The PDK used here is ASAP7 with modified .lib files: the timing, capacitance and power values were changed, while the .lef, .gds and wire RC files are unchanged. All results below are for the modified .lib, and differ from what the original PDK gives.

<file path="src/rtl/request_queue.sv">
// In-order request queue between the trace parser and the DRAM scheduler.
// First-word-fall-through head port with per-entry saturating age counters.
module request_queue #(
  parameter int ADDRESS_WIDTH = 32,
  parameter int DEPTH         = 16,
  parameter int AGE_WIDTH     = 8
) (
  input  logic                       clk,
  input  logic                       rst_n,
  input  logic                       op_ready_s,
  input  logic [1:0]                 opcode,
  input  logic [ADDRESS_WIDTH-1:0]   address,
  output logic                       q_full,
  input  logic                       deq_req,
  output logic                       head_valid,
  output logic [1:0]                 head_opcode,
  output logic [ADDRESS_WIDTH-1:0]   head_address,
  output logic [AGE_WIDTH-1:0]       head_age,
  output logic [$clog2(DEPTH):0]     occupancy,
  output logic                       drop_err,
  output logic                       illegal_err
);

  localparam int PW = $clog2(DEPTH);
  localparam int CW = PW + 1;
  localparam logic [1:0] OP_ILLEGAL = 2'd3;

  typedef enum logic [1:0] {
    Q_EMPTY,
    Q_PARTIAL,
    Q_FULL
  } q_state_t;

  q_state_t               q_state;
  logic [PW-1:0]          wp, rp;
  logic [CW-1:0]          cnt;
  logic [1:0]             op_mem   [DEPTH];
  logic [ADDRESS_WIDTH-1:0] addr_mem [DEPTH];
  logic [AGE_WIDTH-1:0]   age_mem  [DEPTH];
  logic [DEPTH-1:0]       entry_valid;
  logic                   empty, full, legal, enq, deq;

  always_comb begin
    q_state = Q_PARTIAL;
    if (cnt == '0)
      q_state = Q_EMPTY;
    else if (cnt == CW'(DEPTH))
      q_state = Q_FULL;
  end

  assign empty = (q_state == Q_EMPTY);
  assign full  = (q_state == Q_FULL);
  assign legal = (opcode != OP_ILLEGAL);
  assign deq   = deq_req & ~empty;
  assign enq   = op_ready_s & legal & (~full | deq);

  // An entry is live when its distance from rp (mod DEPTH) is below cnt.
  always_comb begin
    entry_valid = '0;
    for (int unsigned i = 0; i < DEPTH; i++)
      entry_valid[i] = ({1'b0, PW'(PW'(i) - rp)} < cnt);
  end

  always_ff @(posedge clk or negedge rst_n) begin
    if (!rst_n) begin
      wp          <= '0;
      rp          <= '0;
      cnt         <= '0;
      drop_err    <= 1'b0;
      illegal_err <= 1'b0;
    end else begin
      if (enq) wp <= wp + 1'b1;
      if (deq) rp <= rp + 1'b1;
      case ({enq, deq})
        2'b10:   cnt <= cnt + 1'b1;
        2'b01:   cnt <= cnt - 1'b1;
        default: cnt <= cnt;
      endcase
      drop_err    <= op_ready_s & legal & full & ~deq_req;
      illegal_err <= op_ready_s & ~legal;
    end
  end

  always_ff @(posedge clk) begin
    if (enq) begin
      op_mem[wp]   <= opcode;
      addr_mem[wp] <= address;
    end
  end

  always_ff @(posedge clk or negedge rst_n) begin
    if (!rst_n) begin
      for (int unsigned i = 0; i < DEPTH; i++)
        age_mem[i] <= '0;
    end else begin
      for (int unsigned i = 0; i < DEPTH; i++) begin
        if (enq && (PW'(i) == wp))
          age_mem[i] <= '0;
        else if (entry_valid[i] && (age_mem[i] != '1))
          age_mem[i] <= age_mem[i] + 1'b1;
      end
    end
  end

  assign q_full       = full;
  assign occupancy    = cnt;
  assign head_valid   = ~empty;
  assign head_opcode  = empty ? '0 : op_mem[rp];
  assign head_address = empty ? '0 : addr_mem[rp];
  assign head_age     = empty ? '0 : age_mem[rp];

endmodule

</file>
<file path="config.mk">
export PLATFORM = asap7
export DESIGN_NAME = request_queue
export DESIGN_NICKNAME = d
export VERILOG_FILES = /design/src/rtl/request_queue.sv
export SDC_FILE = /design/constraint.sdc
export NUM_CORES = 1
export LEC_CHECK = 0
export BC_NLDM_LIB_FILES = /design/modified/asap7sc7p5t_AO_RVT_FF_nldm_211120.lib /design/modified/asap7sc7p5t_INVBUF_RVT_FF_nldm_220122.lib /design/modified/asap7sc7p5t_OA_RVT_FF_nldm_211120.lib /design/modified/asap7sc7p5t_SIMPLE_RVT_FF_nldm_211120.lib /design/modified/asap7sc7p5t_SEQ_RVT_FF_nldm_220123.lib
export BUFFER_PORTS_ARGS = -buffer_cell BUFx4_ASAP7_75t_R
export CAP_MARGIN = 20
export CORE_ASPECT_RATIO = 1.2
export CORE_UTILIZATION = 45
export CORNER = BC
export DETAILED_ROUTE_END_ITERATION = 8
export GPL_TIMING_DRIVEN = 0
export PLACE_DENSITY_LB_ADDON = 0.05
export RECOVER_POWER = 100
export SYNTH_ARGS = -nofsm -noshare
export SYNTH_HDL_FRONTEND = slang
export SYNTH_SLANG_ARGS = --single-unit
</file>
<file path="constraint.sdc">
# times in ps, capacitances in fF
create_clock -name clk -period 330 [get_ports clk]
set_input_delay 49.5 -clock clk [delete_from_list [all_inputs] [get_ports clk]]
set_output_delay 49.5 -clock clk [all_outputs]
set_load 2 [all_outputs]
</file>
<file path="asap7_excerpts/config.mk">
# From asap7/config.mk (excerpt)
# The design's config.mk overrides what is set with ?=.
export DONT_USE_CELLS          = *x1p*_ASAP7* *xp*_ASAP7*
export DONT_USE_CELLS          += SDF* ICG*
export PLACE_DENSITY ?= 0.60
export MIN_ROUTING_LAYER       ?= M2
export MIN_CLK_ROUTING_LAYER   ?= M4
export MAX_ROUTING_LAYER       ?= M7
</file>
<file path="asap7_excerpts/tech.lef">
# From asap7/lef/asap7_tech_1x_201209.lef (excerpt)
LAYER M2
  TYPE ROUTING ;
  DIRECTION HORIZONTAL ;
  WIDTH 0.018 ;
  PITCH 0.045 0.036 ;
END M2
LAYER M3
  TYPE ROUTING ;
  DIRECTION VERTICAL ;
  PITCH 0.036 ;
  WIDTH 0.018 ;
END M3
LAYER M4
  TYPE ROUTING ;
  DIRECTION HORIZONTAL ;
  PITCH 0.048 ;
  WIDTH 0.024 ;
END M4
LAYER M5
  TYPE ROUTING ;
  DIRECTION VERTICAL ;
  PITCH 0.048 ;
  WIDTH 0.024 ;
END M5
LAYER M6
  TYPE ROUTING ;
  DIRECTION HORIZONTAL ;
  PITCH 0.064 ;
  WIDTH 0.032 ;
END M6
LAYER M7
  TYPE ROUTING ;
  DIRECTION VERTICAL ;
  PITCH 0.064 ;
  WIDTH 0.032 ;
  TYPE ROUTING ;
  DIRECTION VERTICAL ;
END M7
# From asap7/lef/asap7sc7p5t_28_R_1x_220121a.lef (excerpt)
SITE asap7sc7p5t
  CLASS CORE ;
  SIZE 0.054 BY 0.270 ;
END asap7sc7p5t
</file>
<file path="asap7_excerpts/setRC.tcl">
# From asap7/setRC.tcl (excerpt)
# kohm/um and fF/um, for estimates until the routed wires are extracted.
set_layer_rc -layer M2 -resistance 4.62311E-02 -capacitance 1.84542E-01
set_layer_rc -layer M3 -resistance 3.63251E-02 -capacitance 1.53955E-01
set_layer_rc -layer M4 -resistance 2.03083E-02 -capacitance 1.89434E-01
set_layer_rc -layer M5 -resistance 1.93005E-02 -capacitance 1.71593E-01
set_layer_rc -layer M6 -resistance 1.18619E-02 -capacitance 1.76146E-01
set_layer_rc -layer M7 -resistance 1.25311E-02 -capacitance 1.47030E-01
set_wire_rc -signal -resistance 3.23151E-02 -capacitance 1.73323E-01
set_wire_rc -clock -resistance 5.13971E-02 -capacitance 1.44549E-01
</file>
<file path="asap7_excerpts/modified/cells.lib">
/* modified .lib (not the original values) */
/* An excerpt, not the whole library; the values are the modified ones that the flow read. Cells:
   for some kinds of gate, the type with the most instances after synthesis (run 1). Some cells of
   the worst setup path after synthesis (run 1) are included. Some of that path's arcs have their
   delay table, with only the index points near the path's slews and loads. Where several tables fit
   an arc's edges, the slowest sets its delay; tables that set no delay on this path are left out.
   Further tables are examples, with their first few index points only. All files have the units and
   conditions of the first. Other cells, attributes and tables are omitted. */
/* /design/modified/asap7sc7p5t_AO_RVT_FF_nldm_211120.lib (modified) */
library (asap7sc7p5t_AO_RVT_FF_nldm_211120) {
  delay_model : table_lookup;
  capacitive_load_unit (1,ff);
  leakage_power_unit : "1pW";
  time_unit : "1ps";
  voltage_unit : "1V";
  nom_voltage : 0.77;
  lu_table_template (delay_template_7x7_x1) {
    variable_1 : input_net_transition;
    variable_2 : total_output_net_capacitance;
  }
  power_lut_template (power_template_7x7_x1) {
    variable_1 : input_transition_time;
    variable_2 : total_output_net_capacitance;
  }
  cell (AO21x1_ASAP7_75t_R) {
    area : 0.08748;
    leakage_power () {
      value : 50.8494;
    }
    pin (Y) {
      direction : output;
      function : "(A1 * A2) + (B)";
      timing () {
        related_pin : "B";
        timing_sense : positive_unate;
        timing_type : combinational;
        when : "(!A1 * A2)";
        cell_fall (delay_template_7x7_x1) {
          index_1 ("5, 10");
          index_2 ("0.72, 1.44");
          values ( \
            "8.24225, 9.4429", \
            "8.85539, 10.057" \
          );
        }
      }
      internal_power () {
        related_pin : "B";
        when : "(!A1 * !A2)";
        rise_power (power_template_7x7_x1) {
          index_1 ("5, 10, 20");
          index_2 ("0.72, 1.44, 2.88");
          values ( \
            "0.0946679, 0.0991215, 0.102984", \
            "0.0901223, 0.093787, 0.0977846", \
            "0.0874608, 0.0907828, 0.0950046" \
          );
        }
      }
    }
    pin (A1) {
      direction : input;
      capacitance : 0.471206;
    }
    pin (A2) {
      direction : input;
      capacitance : 0.481971;
    }
    pin (B) {
      direction : input;
      capacitance : 0.482192;
    }
  }
}
/* /design/modified/asap7sc7p5t_INVBUF_RVT_FF_nldm_220122.lib (modified) */
library (asap7sc7p5t_INVBUF_RVT_FF_nldm_211120) {
  lu_table_template (delay_template_7x7_x1) {
    variable_1 : input_net_transition;
    variable_2 : total_output_net_capacitance;
  }
  cell (BUFx2_ASAP7_75t_R) {
    area : 0.0729;
    leakage_power () {
      value : 61.7548;
    }
    pin (Y) {
      direction : output;
      function : "A";
      timing () {
        related_pin : "A";
        timing_sense : positive_unate;
        timing_type : combinational;
        cell_rise (delay_template_7x7_x1) {
          index_1 ("5, 10, 20");
          index_2 ("2.88, 5.76, 11.52");
          values ( \
            "9.08748, 11.5481, 16.2041", \
            "10.0091, 12.4713, 17.1265", \
            "11.6401, 14.096, 18.7505" \
          );
        }
      }
    }
    pin (A) {
      direction : input;
      capacitance : 0.507797;
    }
  }
  cell (INVx1_ASAP7_75t_R) {
    area : 0.04374;
    leakage_power () {
      value : 19.5697;
    }
    pin (Y) {
      direction : output;
      function : "!A";
      timing () {
        related_pin : "A";
        timing_sense : negative_unate;
        timing_type : combinational;
        cell_rise (delay_template_7x7_x1) {
          index_1 ("5, 10");
          index_2 ("0.72, 1.44");
          values ( \
            "4.32437, 5.96865", \
            "5.55498, 7.36882" \
          );
        }
      }
    }
    pin (A) {
      direction : input;
      capacitance : 0.786273;
    }
  }
}
/* /design/modified/asap7sc7p5t_OA_RVT_FF_nldm_211120.lib (modified) */
library (asap7sc7p5t_OA_RVT_FF_nldm_211120) {
  lu_table_template (delay_template_7x7_x1) {
    variable_1 : input_net_transition;
    variable_2 : total_output_net_capacitance;
  }
  power_lut_template (power_template_7x7_x1) {
    variable_1 : input_transition_time;
    variable_2 : total_output_net_capacitance;
  }
  cell (OA211x2_ASAP7_75t_R) {
    area : 0.11664;
    leakage_power () {
      value : 121.956;
    }
    pin (Y) {
      direction : output;
      function : "(A1 * B * C) + (A2 * B * C)";
      timing () {
        related_pin : "B";
        timing_sense : positive_unate;
        timing_type : combinational;
        when : "(A1 * A2 * C)";
        cell_fall (delay_template_7x7_x1) {
          index_1 ("5, 10");
          index_2 ("1.44, 2.88");
          values ( \
            "14.064, 15.6474", \
            "14.935, 16.5166" \
          );
        }
      }
      internal_power () {
        related_pin : "C";
        when : "(!A1 * A2 * B)";
        rise_power (power_template_7x7_x1) {
          index_1 ("5, 10, 20");
          index_2 ("1.44, 2.88, 5.76");
          values ( \
            "0.282989, 0.290387, 0.301773", \
            "0.280365, 0.287512, 0.298997", \
            "0.277107, 0.283146, 0.286668" \
          );
        }
      }
    }
    pin (A1) {
      direction : input;
      capacitance : 0.530343;
    }
    pin (A2) {
      direction : input;
      capacitance : 0.559011;
    }
    pin (B) {
      direction : input;
      capacitance : 0.428277;
    }
    pin (C) {
      direction : input;
      capacitance : 0.438316;
    }
  }
}
/* /design/modified/asap7sc7p5t_SIMPLE_RVT_FF_nldm_211120.lib (modified) */
library (asap7sc7p5t_SIMPLE_RVT_FF_nldm_250407) {
  lu_table_template (delay_template_7x7) {
    variable_1 : input_net_transition;
    variable_2 : total_output_net_capacitance;
  }
  cell (AND2x2_ASAP7_75t_R) {
    area : 0.08748;
    cell_leakage_power : 88.6478;
    leakage_power () {
      value : 88.6478;
    }
    pin (Y) {
      direction : output;
      function : "(A * B)";
      timing () {
        related_pin : "A";
        timing_sense : positive_unate;
        timing_type : combinational;
        cell_rise (delay_template_7x7) {
          index_1 ("5, 10, 20");
          index_2 ("1.44, 2.88, 5.76");
          values ( \
            "11.8744, 13.9077, 17.4151", \
            "12.667, 14.6983, 18.2011", \
            "14.0815, 16.1236, 19.6367" \
          );
        }
      }
    }
    pin (A) {
      direction : input;
      capacitance : 0.599459;
    }
    pin (B) {
      direction : input;
      capacitance : 0.611632;
    }
  }
  cell (MAJx2_ASAP7_75t_R) {
    area : 0.13122;
    cell_leakage_power : 76.7821;
    leakage_power () {
      value : 76.7821;
    }
    pin (Y) {
      direction : output;
      function : "(A * B) + (A * C) + (B * C)";
      timing () {
        related_pin : "A";
        timing_sense : positive_unate;
        timing_type : combinational;
        cell_rise (delay_template_7x7) {
          index_1 ("5, 10");
          index_2 ("1.44, 2.88");
          values ( \
            "9.54511, 11.0219", \
            "10.3747, 11.8492" \
          );
        }
      }
    }
    pin (A) {
      direction : input;
      capacitance : 0.686493;
    }
    pin (B) {
      direction : input;
      capacitance : 1.30073;
    }
    pin (C) {
      direction : input;
      capacitance : 1.12014;
    }
  }
  cell (NAND2x1_ASAP7_75t_R) {
    area : 0.08748;
    cell_leakage_power : 69.3717;
    leakage_power () {
      value : 69.3717;
    }
    pin (Y) {
      direction : output;
      function : "(!A) + (!B)";
      timing () {
        related_pin : "A";
        timing_sense : negative_unate;
        timing_type : combinational;
        cell_fall (delay_template_7x7) {
          index_1 ("5, 10, 20, 40");
          index_2 ("0.72, 1.44, 2.88");
          values ( \
            "5.04565, 6.38061, 8.99247", \
            "5.80878, 7.29086, 9.93774", \
            "6.79189, 8.50149, 11.5227", \
            "7.96035, 10.1383, 13.7792" \
          );
        }
      }
    }
    pin (A) {
      direction : input;
      capacitance : 0.992662;
    }
    pin (B) {
      direction : input;
      capacitance : 0.994106;
    }
  }
  cell (NOR2x1_ASAP7_75t_R) {
    area : 0.08748;
    cell_leakage_power : 52.7538;
    leakage_power () {
      value : 52.7538;
    }
    pin (Y) {
      direction : output;
      function : "(!A * !B)";
      timing () {
        related_pin : "A";
        timing_sense : negative_unate;
        timing_type : combinational;
        cell_rise (delay_template_7x7) {
          index_1 ("5, 10");
          index_2 ("0.72, 1.44, 2.88");
          values ( \
            "3.5695, 4.56331, 6.50707", \
            "4.21066, 5.23619, 7.18968" \
          );
        }
      }
    }
    pin (A) {
      direction : input;
      capacitance : 0.904235;
    }
    pin (B) {
      direction : input;
      capacitance : 0.916478;
    }
  }
  cell (OR3x1_ASAP7_75t_R) {
    area : 0.08748;
    cell_leakage_power : 66.9822;
    leakage_power () {
      value : 66.9822;
    }
    pin (Y) {
      direction : output;
      function : "(A) + (B) + (C)";
      timing () {
        related_pin : "A";
        timing_sense : positive_unate;
        timing_type : combinational;
        cell_rise (delay_template_7x7) {
          index_1 ("5, 10, 20");
          index_2 ("0.72, 1.44");
          values ( \
            "9.08683, 10.9802", \
            "10.3669, 12.2626", \
            "12.1154, 14.0384" \
          );
        }
      }
    }
    pin (A) {
      direction : input;
      capacitance : 0.575252;
    }
    pin (B) {
      direction : input;
      capacitance : 0.539605;
    }
    pin (C) {
      direction : input;
      capacitance : 0.568716;
    }
  }
  cell (TIEHIx1_ASAP7_75t_R) {
    area : 0.04374;
    cell_leakage_power : 0.691877;
    leakage_power () {
      value : 0.691877;
    }
    pin (H) {
      direction : output;
      function : "1";
    }
  }
  cell (XNOR2x2_ASAP7_75t_R) {
    area : 0.16038;
    cell_leakage_power : 94.1626;
    leakage_power () {
      value : 94.1626;
    }
    pin (Y) {
      direction : output;
      function : "(A * B) + (!A * !B)";
      timing () {
        related_pin : "A";
        timing_sense : non_unate;
        timing_type : combinational;
        cell_rise (delay_template_7x7) {
          index_1 ("5, 10, 20");
          index_2 ("1.44, 2.88, 5.76");
          values ( \
            "12.8559, 14.2617, 16.7856", \
            "13.5722, 14.9814, 17.5027", \
            "14.826, 16.2333, 18.7612" \
          );
        }
      }
    }
    pin (A) {
      direction : input;
      capacitance : 1.02813;
    }
    pin (B) {
      direction : input;
      capacitance : 0.963623;
    }
  }
}
/* /design/modified/asap7sc7p5t_SEQ_RVT_FF_nldm_220123.lib (modified) */
library (asap7sc7p5t_SEQ_RVT_FF_nldm_220123) {
  lu_table_template (delay_template_7x7) {
    variable_1 : input_net_transition;
    variable_2 : total_output_net_capacitance;
  }
  power_lut_template (passive_power_template_7x1) {
    variable_1 : input_transition_time;
  }
  cell (DFFASRHQNx1_ASAP7_75t_R) {
    area : 0.37908;
    pin (QN) {
      direction : output;
      function : "IQN";
      timing () {
        related_pin : "CLK";
        timing_sense : non_unate;
        timing_type : rising_edge;
        cell_rise (delay_template_7x7) {
          index_1 ("5, 10, 20");
          index_2 ("2.88, 5.76");
          values ( \
            "31.4877, 38.0687", \
            "32.5267, 39.1064", \
            "34.3679, 40.9497" \
          );
        }
      }
    }
    pin (CLK) {
      direction : input;
      capacitance : 0.548436;
    }
    pin (D) {
      direction : input;
      capacitance : 0.679538;
    }
    pin (RESETN) {
      direction : input;
      capacitance : 0.875171;
    }
    pin (SETN) {
      direction : input;
      capacitance : 1.26926;
    }
    ff (IQN,IQNN) {
      clear : "!SETN";
      clocked_on : "CLK";
      next_state : "!D";
      preset : "!RESETN";
    }
  }
  cell (DFFHQNx1_ASAP7_75t_R) {
    area : 0.2916;
    leakage_power () {
      value : 132.614;
    }
    pin (QN) {
      direction : output;
      function : "IQN";
    }
    pin (CLK) {
      direction : input;
      capacitance : 0.568991;
      internal_power () {
        when : "(!D * !QN)";
        fall_power (passive_power_template_7x1) {
          index_1 ("5, 10");
          values ( \
            "0.569352, 0.564756" \
          );
        }
      }
    }
    pin (D) {
      direction : input;
      capacitance : 0.677272;
    }
    ff (IQN,IQNN) {
      clocked_on : "CLK";
      next_state : "!D";
    }
  }
}
</file>
The following results are with the modified .lib, not the original.
# --- Yosys cells after proc, flatten, opt, wreduce, memory -nomap -nowiden ---
# Memory sizes are Yosys's and may differ from the RTL's.
# Cells that the tools add are included.
# W data, S select, Z words.
classes:
  multipliers: 0
  reduce_logical: 52
  n_eq_ne: 36
  mux: 43
  add_sub_neg: 36
  order_cmp: 17
  n_bitwise: 12
  shift: 0
  div: 0
op_table:
  columns: ["operator", "n"]
  rows:
  - ["$mux W8", 35]
  - ["$add A8 B1 Y8 const B", 16]
  - ["$ne A8 B8 Y1 const B", 16]
  - ["$lt A4 B5 Y1", 16]
  - ["$reduce_bool A2 Y1", 17]
  - ["$bmux W8 S4", 1]
  - ["$eq A4 B4 Y1 const A", 8]
  - ["$logic_and A1 B1 Y1", 32]
  - ["$mux W32", 1]
  - ["$sub A4 B4 Y4 const A", 8]
  - ["$eq A3 B4 Y1 const A", 4]
  - ["$sub A3 B4 Y4 const A", 4]
  - ["$pmux W5 S2", 1]
  - ["$add A4 B1 Y4 const B", 2]
  - ["$eq A2 B4 Y1 const A", 2]
  - ["$sub A1 B4 Y4 const A", 2]
  - ["$sub A2 B4 Y4 const A", 2]
  - ["$and A1 B1 Y1", 6]
  - ["$mux W2", 3]
  - ["$add A5 B1 Y5 const B", 1]
  - ["$eq A5 B5 Y1 const B", 1]
  - ["$ge A5 B5 Y1 const B", 1]
  - ["$logic_not A5 Y1", 1]
  - ["$not A4 Y5", 1]
  - ["10 further kinds", 15]
word_totals:
  latch_bits: 0
  wordCells: 219
  rom_bits: 0
  in_bits: 38
  out_inout_bits: 51
  reg_bits: 143
  n_memories: 2
  mem_bits_rw: 544
memory_table:
  columns: ["name", "words", "word_bits", "rd", "rd_clocked_by_memory_dff", "wr", "line", "rtl"]
  rows:
  - ["addr_mem", 16, 32, 1, 0, 1, "38", "logic [ADDRESS_WIDTH-1:0] addr_mem [DEPTH];"]
  - ["op_mem", 16, 2, 1, 0, 1, "37", "logic [1:0] op_mem [DEPTH];"]

# --- Longest topological paths before layout ---
# Gate-level depths: netlist (run 1).
logic_depth:
  depth_word: 10
  mapped_depth: 11

# --- Least setup slack after synthesis (run 1) ---
# Ideal clock, no wire load.
synth_timing:
  path_type: "reg-to-output"
  startpoint: "register rp[1]"
  endpoint: "output port head_address[0]"
  arrival_time_ps: 149.7
  path_stages_with_launch: 11
  path_buffers: 5
  t_required_ps: 280.5
  path_slack_ps: 130.8
  path_cell_list: "DFFASRHQNx1 > BUFx2 > BUFx2 > BUFx2 > BUFx2 > BUFx2 > NAND2x1 > OA211x2 > AO21x1 > OA211x2 > OA21x2"
synth_between:
  elab_chain_len: 2
synth_rtl:
  columns: ["item", "line", "rtl"]
  rows:
  - ["start, declared", "35", "logic [PW-1:0] wp, rp;"]
  - ["start signal, assigned", "73", "if (deq) rp <= rp + 1'b1;"]
  - ["$mem_v2 Z16 W32", null, null]
  - ["$mux W32", "109", "assign head_address = empty ? '0 : addr_mem[rp];"]
  - ["end, declared", "17", "output logic [ADDRESS_WIDTH-1:0] head_address,"]
# No other way between the ends.

# --- Worst setup path after layout (run 1) ---
layout_timing:
  startpoint: "register rp[0]"
  endpoint: "output port head_address[6]"
# The elaborated chain is that of the path after synthesis.

# --- Cells and area after synthesis (run 1), for the excerpt's cell types ---
synth_cell_usage:
  columns: ["lib_cell", "n", "total_area_um2"]
  rows:
  - ["AO21x1", 614, 53.713]
  - ["DFFHQNx1", 544, 158.630]
  - ["NOR2x1", 405, 35.429]
  - ["INVx1", 381, 16.665]
  - ["NAND2x1", 367, 32.105]
  - ["OA211x2", 361, 42.107]
  - ["BUFx2", 307, 22.380]
  - ["AND2x2", 262, 22.920]
  - ["OR3x1", 191, 16.709]
  - ["DFFASRHQNx1", 143, 54.208]
  - ["XNOR2x2", 39, 6.255]
  - ["MAJx2", 5, 0.656]
  - ["TIEHIx1", 1, 0.044]
  - ["types not in the excerpt (32)", 441, 47.662]
  - ["total", 4061, 509.484]

# --- Cell delays on the worst setup path before layout (run 1) ---
# Ideal clock, no wire load.
synth_path_start:
  path_type: "reg-to-output"
  launch_clk_at_ps: 0.0
synth_arcs:
  columns: ["lib_cell", "arc", "edge_in_out", "input_transition_ps", "output_load_fF", "cell_delay_ps"]
  rows:
  - ["DFFASRHQNx1", "CLK->QN", "rise->rise", 0.0, 2.90, 30.5]
  - ["BUFx2", "A->Y", "rise->rise", 18.7, 6.43, 14.4]
  - ["BUFx2", "A->Y", "rise->rise", 13.3, 5.45, 12.7]
  - ["BUFx2", "A->Y", "rise->rise", 11.5, 5.08, 12.1]
  - ["BUFx2", "A->Y", "rise->rise", 10.8, 8.47, 14.8]
  - ["BUFx2", "A->Y", "rise->rise", 16.8, 9.93, 16.9]
  - ["NAND2x1", "A->Y", "rise->fall", 19.4, 0.42, 6.0]
  - ["OA211x2", "B->Y", "fall->fall", 6.2, 0.48, 13.2]
  - ["AO21x1", "B->Y", "fall->fall", 4.9, 0.56, 8.0]
  - ["OA211x2", "A2->Y", "fall->fall", 3.5, 0.64, 11.2]
  - ["OA21x2", "A2->Y", "fall->fall", 5.1, 2.00, 9.8]
synth_capture:
  arrival_time_ps: 149.7
  t_required_ps: 280.5
  path_slack_ps: 130.8

The following results are with the modified .lib, not the original.
==> implementation parameters, run 1 <==
Parameter                              Value

Setup path
  Critical path, cell by cell    INVx1 -> BUFx2 -> BUFx2 -> BUFx2 -> OA211x2 -> AO21x1 -> OA211x2 -> OA21x2 -> BUFx4
  Setup crit end kind    primary output
  Type of the worst setup path    flip-flop to primary output
  Worst Path Arrival    259 ps
  Maximum fanout along the worst path    10
  Startpoint Class    flip-flop
  Slowest cell delay on critical path    38 ps
  Setup slack on the worst flop-to-flop path    75 ps
  CP Data Required Time    281 ps
  Worst r2r dst    addr_mem[11][11]$_DFFE_PP_
  Worst-path cell with the longest stage delay    DFFASRHQNx1_ASAP7_75t_R
  Cells on worst reg2reg path    11
  Reg-to-Reg Start    occupancy[4]$_DFFE_PN0P_
  Most frequent CP cell    BUFx2_ASAP7_75t_R

Layout
  Final Net Count    4,374
  Sequential cell area in the final layout    213 um2
  Fillcell total    6,397
  Growth of design area from synthesis to finish    8.27%
  Post-layout utilization of the core    0.490
  Area of the multi-input gates    255 um2
  Ratio of cells with drive above 1 in the final layout    0.307
  Antenna Cells    0

Status
  Failing checks    max-capacitance violations, max-slew violations
  Result of the run    finished with violations

Logic synthesis
  Most common flop cell mapped by yosys    DFFHQNx1_ASAP7_75t_R
  Synthesized flop and latch total    687
  Share of Yosys cell area claimed by the top area cell type    0.311
  Gate count after technology mapping    4,061
  Yosys warning total    1
  Sequential-to-total area share from yosys stat    0.418
  Dominant cell type by area after synthesis    DFFHQNx1_ASAP7_75t_R
  Leading cell types by total area after synthesis    DFFHQNx1_ASAP7_75t_R (31%), DFFASRHQNx1_ASAP7_75t_R (11%), AO21x1_ASAP7_75t_R (11%)
  Post-synthesis area per instance    0.125 um2
  Share of flip-flops with an asynchronous set or reset    0.208
  Mapped cell area    between 500 and 600 um2
  Count of distinct cell types in the synthesized netlist    45

Clocking
  Setup bufs post-CTS    0
  CTS tree    built
  Clock root buffer    BUFx8_ASAP7_75t_R
  Total clock buffers created by CTS    43
  Post-cts hold buffer count    0
  Clock latency on the worst-skew pair    50 ps
  Total number of H-tree levels    2
  Clock sink count    687
  Maximum count of clock buffers along a single path    3
  Cts repair resizes    0
  Clock transition time at the flip-flop clock pins of the worst setup and hold paths    18 ps

STA
  Total count of hold-check failures in the final report    0
  Fmax achieved    3250 MHz
  Hold Worst Slack    13.0 ps
  Final Setup Violations    0
  Period Utilization, post-route    0.934
  Setup TNS    0 ps
  RSZ-0062 raised after global routing    no
  Worst setup margin    around 22 ps
  Time the worst path needs with I/O delays and setup    308 ps
  Setup Skew    8.18 ps
  Max-Slew Margin vs Limit    -0.0236
  Max-slew violation count    14
  Worst-margin pin slew    approximately 330 ps

Die
  Initial core utilization    0.452
  Area of the die    1270 um2
  Die height    ~39 um
  Row count    136
  Number of ports placed on the die boundary    89
  Area of the core    ~1100 um2
  Die width    32.7 um

Detailed routing
  Routed length per placed instance    3.48 um
  Post-route antenna net violation count    0
  Total DRC errors in the routed layout    0
  Number of vias per cell after detailed routing    8.24
  Wirelength, routed    16,400 um
  Total via count in the routed design    38,798
  Initial DRC Count    906
  Drt pass-1 iters    4

Hold path
  WHS Path Cells    2
  Hold WC Path Type    input port to flip-flop
  Hold Crit Start    address[9]
  Capture endpoint of the worst hold path    addr_mem[1][9]$_DFFE_PP_

Power
  Leakage power    292 nW
  Power per cell area    around 35,000 nW/um2
  Worst vdd ir    approximately 9.3 mV

GRT
  Residual overflow from global routing    0
  Number of global-route vias before repair    32,739
  Total global-route track usage    0.149
  Largest net degree at the start of global routing    91
  Global-route wire length before repair    around 22,000 um

Place
  Port Buf Inserts    85
  Post-placement worst setup slack    between 70 and 80 ps
  Routability cong.    a little over 0.6
  HPWL after detailed placement    11,700 um

Flow run
  Number of maximum-capacitance violations    1
## logic make-up after synthesis
kind of cell               after synthesis  share of synthesized area
adders and majority gates                7                    0.00209
buffers and inverters                  715                     0.0818
and+or+nand+nor                       1443                      0.251
xor gates and xnor gates                52                     0.0164
other                                    1                  0.0000859
AOI/OAI and AO/OA                     1156                      0.230
DFF                                    687                      0.418
## critical path: cells and delay by family, from the launching register on
family                 cells  cell delay [ps]
buffers and inverters      5              102
AO/OA/AOI/OAI              4               49
flip-flops                 1               37
## cell type report
| class | instances | area share |
|---|---|---|
| Timing Repair Buffer | 86 | 0.0158 |
| Clock inverter | 15 | 0.00278 |
| Tap cell | 341 | 0.0180 |
| Sequential cell | 687 | 0.386 |
| Clock buffer | 63 | 0.0298 |
| Multi-Input combinational cell | 2658 | 0.462 |
| Inverter | 384 | 0.0304 |
| Buffer | 331 | 0.0441 |
| Tie cell | 143 | 0.0113 |
## cell usage in the layout, fill, tap and decap left out, drive strengths merged, types with 4 or more instances in the layout
cell type / count
OR2: 47
OR3: 191
AND4: 11
OR5: 9
INV: 397
NAND2: 367
XOR2: 13
OA21: 75
OAI21: 21
AND2: 262
AND3: 111
AOI21: 15
DFFASRHQN: 143
XNOR2: 39
AOI211: 10
AO21: 647
NOR3: 7
OA211: 361
MAJ: 5
AOI221: 4
AO221: 9
TIEHI: 143
DFFHQN: 544
NOR2: 407
OR4: 27
BUF: 480
## synthesized netlist by cell type (3+ instances only)
cell type,n
AO21x2_ASAP7_75t_R,33
XNOR2x2_ASAP7_75t_R,39
OR2x2_ASAP7_75t_R,47
AOI211x1_ASAP7_75t_R,10
AO221x1_ASAP7_75t_R,9
AND2x2_ASAP7_75t_R,262
OA211x2_ASAP7_75t_R,361
AO21x1_ASAP7_75t_R,614
BUFx3_ASAP7_75t_R,18
NAND3x1_ASAP7_75t_R,3
INVx1_ASAP7_75t_R,381
OR5x1_ASAP7_75t_R,9
BUFx6f_ASAP7_75t_R,6
OA21x2_ASAP7_75t_R,75
OAI21x1_ASAP7_75t_R,21
OR4x1_ASAP7_75t_R,27
MAJx2_ASAP7_75t_R,5
DFFHQNx1_ASAP7_75t_R,544
OA31x2_ASAP7_75t_R,3
NOR3x1_ASAP7_75t_R,7
AO22x1_ASAP7_75t_R,3
XOR2x2_ASAP7_75t_R,13
NAND2x1_ASAP7_75t_R,367
DFFASRHQNx1_ASAP7_75t_R,143
AND4x1_ASAP7_75t_R,10
AOI21x1_ASAP7_75t_R,15
AND3x1_ASAP7_75t_R,109
AOI221x1_ASAP7_75t_R,4
OR3x1_ASAP7_75t_R,191
NOR2x1_ASAP7_75t_R,405
BUFx2_ASAP7_75t_R,307
## metal layers
| layer | up-vias | wire length [um] | GRT usage |
|---|---|---|---|
| M2 | 22373 | 6220 | 0.343 |
| M3 | 2315 | 8500 | 0.330 |
| M6 | 0 | 0 | 0 |
| M1 | 13890 | - | - |
| M5 | 0 | 336 | 0.0226 |
| M7 | - | 0 | 0 |
| M4 | 220 | 1330 | 0.0264 |
## registers in the layout, summed over array words and instances, names as in the netlist
register     count
addr_mem       512
age_mem        128
op_mem          32
occupancy        5
rp               4
wp               4
drop_err         1
illegal_err      1
## metrics by stage
| stage | power, mW | instances | cell area, um2 |
|---|---|---|---|
| detailed placement | 16.3 | 4630 | 535 |
| CTS | 19.1 | 4708 | 553 |
| floorplan | 14.3 | 4203 | 516 |
| finish | 19.1 | 4708 | 552 |
| global placement | 16.3 | 4629 | 534 |
| global route | 19.6 | 4708 | 552 |
## how the worst max path moves through the flow
stage | start | slack (ps) | end
2_1_floorplan | rp[1]$_DFFE_PN0P_ | 131 | head_address[0]
3_3_place_gp | rp[0]$_DFFE_PN0P_ | 77 | head_address[6]
3_5_place_dp | rp[0]$_DFFE_PN0P_ | 76 | head_address[6]
4_1_cts | rp[0]$_DFFE_PN0P_ | 24 | head_address[6]
5_1_grt | rp[0]$_DFFE_PN0P_ | 17 | head_address[6]
6_report | rp[0]$_DFFE_PN0P_ | 22 | head_address[6]
## power by group
| group | leakage, nW | switching, mW | internal (mW) |
|---|---|---|---|
| Combinational | 192 | 5.04 | 5.50 |
| Sequential | 88.4 | 1.13 | 4.75 |
| Clock | 12.0 | 1.27 | 1.44 |
(Power assumes the default switching activity.)
==> inputs of run 2 (changes only) <==
--- a/config.mk
+++ b/config.mk
@@ -5,11 +5,12 @@
 export SDC_FILE = /design/constraint.sdc
 export NUM_CORES = 1
 export LEC_CHECK = 0
+export ABC_CLOCK_PERIOD_IN_PS = 330
 export BC_NLDM_LIB_FILES = /design/modified/asap7sc7p5t_AO_RVT_FF_nldm_211120.lib /design/modified/asap7sc7p5t_INVBUF_RVT_FF_nldm_220122.lib /design/modified/asap7sc7p5t_OA_RVT_FF_nldm_211120.lib /design/modified/asap7sc7p5t_SIMPLE_RVT_FF_nldm_211120.lib /design/modified/asap7sc7p5t_SEQ_RVT_FF_nldm_220123.lib
 export BUFFER_PORTS_ARGS = -buffer_cell BUFx4_ASAP7_75t_R
 export CAP_MARGIN = 20
 export CORE_ASPECT_RATIO = 1.2
-export CORE_UTILIZATION = 45
+export CORE_UTILIZATION = 35
 export CORNER = BC
 export DETAILED_ROUTE_END_ITERATION = 8
 export GPL_TIMING_DRIVEN = 0
==> constraint.sdc (replaced) <==
# times in ps, capacitances in fF
create_clock -name clk -period 330 [get_ports clk]
set_input_delay 16.5 -clock clk [delete_from_list [all_inputs] [get_ports clk]]
set_output_delay 16.5 -clock clk [all_outputs]
set_load 2 [all_outputs]
The following results are with the modified .lib, not the original.
==> implementation parameters, run 2 (synthesized netlist as in run 1, its figures left out) <==
Parameter                              Value

Status
  Result of the run    completed

Layout
  Most flops, register    addr_mem
  Sequential cell area in the final layout    213 um2
  Non-Filler Cell Area, Final    561 um2
  Area of the multi-input gates    255 um2
  Most frequent cells in the layout    AO21x1_ASAP7_75t_R (614), DFFHQNx1_ASAP7_75t_R (544), BUFx2_ASAP7_75t_R (430)
  Growth of design area from synthesis to finish    10.1%
  Max reg flops    512
  Antenna Cells    0
  Regs by FF count    addr_mem x512, age_mem x128, op_mem x32
  Filler-free cell count of the finished design    between 4,000 and 5,000
  Ratio of cells with drive above 1 in the final layout    0.322
  Fillcell total    7,593
  Most common cell after layout, fill and taps aside    AO21x1_ASAP7_75t_R
  Final Net Count    4,473
  Post-layout utilization of the core    0.388

Detailed routing
  Number of vias per cell after detailed routing    8.08
  Post-route antenna net violation count    0
  Wirelength, routed    18,100 um
  Total via count in the routed design    39,232
  Routed length per placed instance    roughly 3.7 um
  Initial DRC Count    between 800 and 900
  Drt pass-1 iters    4
  Total DRC errors in the routed layout    0

Setup path
  Setup crit end kind    primary output
  Reg-to-Reg Start    occupancy[4]$_DFFE_PN0P_
  Maximum fanout along the worst path    10
  Type of the worst setup path    flip-flop to primary output
  Worst r2r dst    age_mem[9]$_DFFE_PN0P_
  Startpoint Class    flip-flop
  Setup slack on the worst flop-to-flop path    62 ps
  Critical Path Start    rp[0]$_DFFE_PN0P_
  CP Data Required Time    roughly 310 ps
  Worst Setup EP    head_age[4]
  Worst Path Arrival    256 ps
  Cells on worst reg2reg path    10

Clocking
  Cts repair resizes    0
  Total clock buffers created by CTS    44
  Total number of H-tree levels    2
  Clock root buffer    BUFx8_ASAP7_75t_R
  Clock latency on the worst-skew pair    47 ps
  Clock sink count    687
  Clock transition time at the flip-flop clock pins of the worst setup and hold paths    7 ps
  Maximum count of clock buffers along a single path    3
  CTS tree    built

Die
  Area of the core    roughly 1400 um2
  Die width    36.8 um
  Area of the die    1610 um2
  Initial core utilization    0.352
  Number of ports placed on the die boundary    89
  Row count    around 150
  Die height    between 40 and 50 um

STA
  Time the worst path needs with I/O delays and setup    273 ps
  RSZ-0062 raised after global routing    no
  Setup Skew    roughly 6.3 ps
  Final Setup Violations    0
  Setup TNS    0 ps
  Period Utilization, post-route    0.826
  Max-slew violation count    0
  Worst-margin pin slew    308 ps
  Fmax achieved    between 3000 and 4000 MHz
  Max-Slew Margin vs Limit    0.0366
  Total count of hold-check failures in the final report    0

GRT
  Total global-route track usage    0.130
  Number of global-route vias before repair    33,044
  Global-route wire length before repair    24,100 um
  Residual overflow from global routing    0
  Largest net degree at the start of global routing    72

Place
  HPWL after detailed placement    12,900 um
  Port Buf Inserts    85
  Cell area after placement    536 um2
  Cell total after placement    4,675
  Routability cong.    0.597

Power
  PnR Total Power    19.4 mW
  Power per cell area    34,600 nW/um2
  Worst vdd ir    around 7.5 mV
  Leakage power    296 nW

Hold path
  Hold WC Path Type    input port to flip-flop

Flow run
  Number of maximum-capacitance violations    0
## run 2: cell types whose count changed in the layout (fill, tap and decap cells not counted), moves of 3 or more
| cell | change |
|---|---|
| BUFx12_ASAP7_75t_R | +4 |
| BUFx16f_ASAP7_75t_R | +4 |
| BUFx2_ASAP7_75t_R | +100 |
| INVx4_ASAP7_75t_R | -3 |
## run 2: worst min-delay path by stage
stage | start | end | cells past startpoint
floorplan | rst_n | age_mem[0]$_DFFE_PN0P_ | 0
global placement | age_mem[39]$_DFFE_PN0P_ | age_mem[39]$_DFFE_PN0P_ | 1
detailed placement | age_mem[39]$_DFFE_PN0P_ | age_mem[39]$_DFFE_PN0P_ | 1
CTS | deq_req | rp[0]$_DFFE_PN0P_ | 5
global route | address[6] | addr_mem[15][6]$_DFFE_PP_ | 5
finish | deq_req | rp[0]$_DFFE_PN0P_ | 5
## run 2: timing repair
item,in CTS,in global routing
setup buffers,0,0
hold buffers,98,0
hold endpoints to repair,596,0
## run 2: area by class of cell
cell class	count	area share
well taps	386	0.0201
plain buffers	331	0.0434
multi-input cells	2658	0.454
clock buffers	70	0.0321
repair buffers	184	0.0283
flip-flops and latches	687	0.379
tie cells	143	0.0111
inverters	384	0.0299
clock inverters	10	0.00164
## run 2: critical path, cell delays in order, from the launching register on
cell and delay, ps:
DFFASRHQNx1_ASAP7_75t_R 36, BUFx2_ASAP7_75t_R 16, BUFx2_ASAP7_75t_R 17, BUFx2_ASAP7_75t_R 21, BUFx2_ASAP7_75t_R 18, OA211x2_ASAP7_75t_R 19, OR3x1_ASAP7_75t_R 22, OA211x2_ASAP7_75t_R 17
OA21x2_ASAP7_75t_R 10, BUFx4_ASAP7_75t_R 11
## run 2: report_power, final
group          total, mW  leakage [nW]  internal (mW)  switching, mW
Clock               2.85          13.0           1.57           1.28
Combinational       10.7           195           5.54           5.13
Sequential          5.89          88.4           4.75           1.13
## run 2: through the flow
stage | worst slack (ps) | hold slack, ps
4_1_cts | 57.2 | 0.0318
2_1_floorplan | 160 | 5.01
3_5_place_dp | 110 | 25.1
3_3_place_gp | 108 | 24.5
6_report | 57.3 | 6.26
5_1_grt | 47.5 | 2.96
## run 2: metal layers
layer / share of wire / vias to the layer above / routed length, um / global-route usage
M6: 0 / 2 / 0 / 0
M2: 0.41 / 22946 / 7330 / 0.305
M5: 0.017 / 2 / 306 / 0.0162
M3: 0.51 / 1999 / 9140 / 0.281
M1: - / 14090 / - / -
M4: 0.071 / 193 / 1280 / 0.0270
M7: 0.00050 / - / 9 / 0
==> inputs of run 3 (changes only) <==
--- a/config.mk
+++ b/config.mk
@@ -5,7 +5,8 @@
 export SDC_FILE = /design/constraint.sdc
 export NUM_CORES = 1
 export LEC_CHECK = 0
-export ABC_CLOCK_PERIOD_IN_PS = 330
+export ABC_AREA = 1
+export ABC_CLOCK_PERIOD_IN_PS = 280
 export BC_NLDM_LIB_FILES = /design/modified/asap7sc7p5t_AO_RVT_FF_nldm_211120.lib /design/modified/asap7sc7p5t_INVBUF_RVT_FF_nldm_220122.lib /design/modified/asap7sc7p5t_OA_RVT_FF_nldm_211120.lib /design/modified/asap7sc7p5t_SIMPLE_RVT_FF_nldm_211120.lib /design/modified/asap7sc7p5t_SEQ_RVT_FF_nldm_220123.lib
 export BUFFER_PORTS_ARGS = -buffer_cell BUFx4_ASAP7_75t_R
 export CAP_MARGIN = 20
==> constraint.sdc (replaced) <==
# times in ps, capacitances in fF
create_clock -name clk -period 280 [get_ports clk]
set_input_delay 14 -clock clk [delete_from_list [all_inputs] [get_ports clk]]
set_output_delay 14 -clock clk [all_outputs]
set_load 2 [all_outputs]
The following results are with the modified .lib, not the original.
==> implementation parameters, run 3 <==
Parameter                              Value

Status
  Result of the run    completed

Logic synthesis
  Top cells by count, synth    NOR2x1_ASAP7_75t_R (890), AO21x1_ASAP7_75t_R (594), DFFHQNx1_ASAP7_75t_R (544), INVx1_ASAP7_75t_R (538), BUFx2_ASAP7_75t_R (232)
  Mapped cell area    518 um2
  Share of Yosys cell area claimed by the top area cell type    0.306
  Leading cell types by total area after synthesis    DFFHQNx1_ASAP7_75t_R (31%), NOR2x1_ASAP7_75t_R (15%), DFFASRHQNx1_ASAP7_75t_R (10%)
  Gate count after technology mapping    4,022
  Most common flop cell mapped by yosys    DFFHQNx1_ASAP7_75t_R
  Count of distinct cell types in the synthesized netlist    37
  Share of flip-flops with an asynchronous set or reset    0.208
  Post-synthesis area per instance    between 0.1 and 0.15 um2
  Yosys warning total    1
  Synthesized flop and latch total    slightly below 700
  Sequential-to-total area share from yosys stat    0.411
  Dominant cell type by area after synthesis    DFFHQNx1_ASAP7_75t_R
  Most common cell in the netlist    NOR2x1_ASAP7_75t_R

Die
  Number of ports placed on the die boundary    89
  Initial core utilization    0.353
  Die width    about 37 um
  Area of the die    1640 um2
  Die height    about 44 um
  Area of the core    1470 um2
  Row count    155

Hold path
  Capture endpoint of the worst hold path    addr_mem[13][22]$_DFFE_PP_
  WHS Path Cells    6
  Hold WC Path Type    input port to flip-flop
  Hold Crit Start    address[22]

Layout
  Ratio of cells with drive above 1 in the final layout    0.186
  Antenna Cells    0
  Most common cell after layout, fill and taps aside    NOR2x1_ASAP7_75t_R
  Final Net Count    4,497
  Max reg flops    512
  Regs by FF count    addr_mem x512, age_mem x128, op_mem x32
  Most frequent cells in the layout    NOR2x1_ASAP7_75t_R (897), AO21x1_ASAP7_75t_R (594), INVx1_ASAP7_75t_R (546)
  Growth of design area from synthesis to finish    10.1%
  Most flops, register    addr_mem

Detailed routing
  Total via count in the routed design    38,054
  Drt pass-1 iters    4
  Wirelength, routed    about 17,000 um
  Initial DRC Count    641
  Wire length on M4    898 um
  Total DRC errors in the routed layout    0
  Post-route antenna net violation count    0
  Uppermost signal routing layer after detailed routing    M7
  Routed length per placed instance    3.57 um
  Number of vias per cell after detailed routing    about 7.8
  Total M3 wirelength after detailed routing    9070 um
  M2 wire length    7180 um

Clocking
  CTS tree    built
  Total clock buffers created by CTS    44
  Maximum count of clock buffers along a single path    3
  Clock latency on the worst-skew pair    47 ps
  Clock root buffer    BUFx8_ASAP7_75t_R
  Clock sink count    about 690
  Total number of H-tree levels    2
  Clock transition time at the flip-flop clock pins of the worst setup and hold paths    ~12 ps
  Setup bufs post-CTS    0

GRT
  Global-route wire length before repair    23,800 um
  Total global-route track usage    0.124
  Largest net degree at the start of global routing    81
  Residual overflow from global routing    0
  Number of global-route vias before repair    32,658

Setup path
  Startpoint Class    flip-flop
  Worst Path Arrival    around 230 ps
  Type of the worst setup path    flip-flop to primary output
  Maximum fanout along the worst path    10
  Reg-to-Reg Start    occupancy[2]$_DFFE_PN0P_
  Worst r2r dst    age_mem[98]$_DFFE_PN0P_
  Setup slack on the worst flop-to-flop path    53 ps
  Cells on worst reg2reg path    10
  CP Data Required Time    266 ps
  Setup crit end kind    primary output

STA
  RSZ-0062 raised after global routing    no
  Final Setup Violations    0
  Worst-margin pin slew    291 ps
  Total count of hold-check failures in the final report    0
  Setup TNS    0 ps
  Time the worst path needs with I/O delays and setup    around 250 ps
  Max-Slew Margin vs Limit    0.0903
  Fmax achieved    4050 MHz
  Worst setup margin    between 30 and 40 ps
  Max-slew violation count    0
  Setup Skew    6.00 ps
  Period Utilization, post-route    0.882

Place
  Post-placement worst setup slack    92.6 ps
  Port Buf Inserts    54
  HPWL after detailed placement    12,400 um
  Routability cong.    0.583

Power
  Power per cell area    about 37,000 nW/um2
  Leakage power    260 nW
  Worst vdd ir    8.79 mV
  PnR Total Power    21.0 mW

Flow run
  Number of maximum-capacitance violations    0
## run 3: cell count changes after synthesis, sizes merged, moves of 96 or more
cell,change
AND2,-249
AND3,-96
AO22,+198
AOI21,+145
INV,+169
NAND2,-316
NOR2,+490
OA211,-277
OAI21,+101
OAI22,+137
OR3,-189
## run 3: worst max-delay path, stage by stage, from the launching register on
cell,delay (ps)
DFFASRHQNx1_ASAP7_75t_R,25
BUFx2_ASAP7_75t_R,13
INVx3_ASAP7_75t_R,11
NOR2x1_ASAP7_75t_R,15
INVx2_ASAP7_75t_R,20
BUFx2_ASAP7_75t_R,22
BUFx2_ASAP7_75t_R,20
OAI22x1_ASAP7_75t_R,8
OA21x2_ASAP7_75t_R,9
NOR2x1_ASAP7_75t_R,4
AOI21x1_ASAP7_75t_R,4
BUFx4_ASAP7_75t_R,12
## run 3: area by class of cell
class / count / area (um2)
clock inverters: 17 / 1.46
plain buffers: 285 / 21.2
flip-flops and latches: 687 / 213
inverters: 553 / 24.4
fillers: 7638 / 897
clock buffers: 61 / 16.0
tie cells: 143 / 6.25
well taps: 388 / 11.3
multi-input cells: 2496 / 257
repair buffers: 247 / 19.6
## run 3: per-stage QoR
step | utilization | hold WS, ps | instances | instance area (um2)
5_1_grt | 0.389 | 2.05 | 4877 | 570
6_report | 0.389 | 5.85 | 4877 | 570
3_3_place_gp | 0.369 | 23.7 | 4606 | 541
3_5_place_dp | 0.369 | 12.9 | 4608 | 542
4_1_cts | 0.391 | 0.188 | 4877 | 573
2_1_floorplan | - | 2.51 | 4164 | 524
## run 3: worst max path at each step
stage	endpoint	startpoint	depth (start not counted)	slack, ps
after global routing	head_address[18]	rp[1]$_DFFE_PN0P_	11	23
after CTS	head_address[28]	rp[1]$_DFFE_PN0P_	11	36
final	head_address[18]	rp[1]$_DFFE_PN0P_	11	33
after global placement	head_address[28]	rp[1]$_DFFE_PN0P_	11	92
after detailed placement	head_address[28]	rp[1]$_DFFE_PN0P_	11	93
after floorplan	occupancy[4]$_DFFE_PN0P_	occupancy[3]$_DFFE_PN0P_	13	118
## run 3: timing repair
action	CTS	global route
hold buffers	191	0
gates resized for setup	0	0
hold endpoints to repair	388	0
## run 3: layer usage
metal / up-vias / global-route usage
M4: 164 / 0.0184
M1: 13927 / -
M6: 2 / 0
M7: - / 0
M2: 22361 / 0.289
M5: 4 / 0.0154
M3: 1596 / 0.275
## run 3: kinds of logic (layout without fill, tap and decap cells)
group           count (synthesis)  count (layout)  synth area share
compound gates               1405            1405             0.295
simple gates                 1064            1064             0.194
buf+inv                       838            1163            0.0909
flops                         687             687             0.411
xor+xnor                       24              24           0.00743
fa+ha+maj                       3               3           0.00104
other cells                     1             143         0.0000844
## run 3: where the power goes
| group | switching [mW] | internal (mW) | total [mW] |
|---|---|---|---|
| sequential | 1.18 | 5.56 | 6.75 |
| combinational | 6.45 | 4.63 | 11.1 |
| clock | 1.52 | 1.66 | 3.18 |
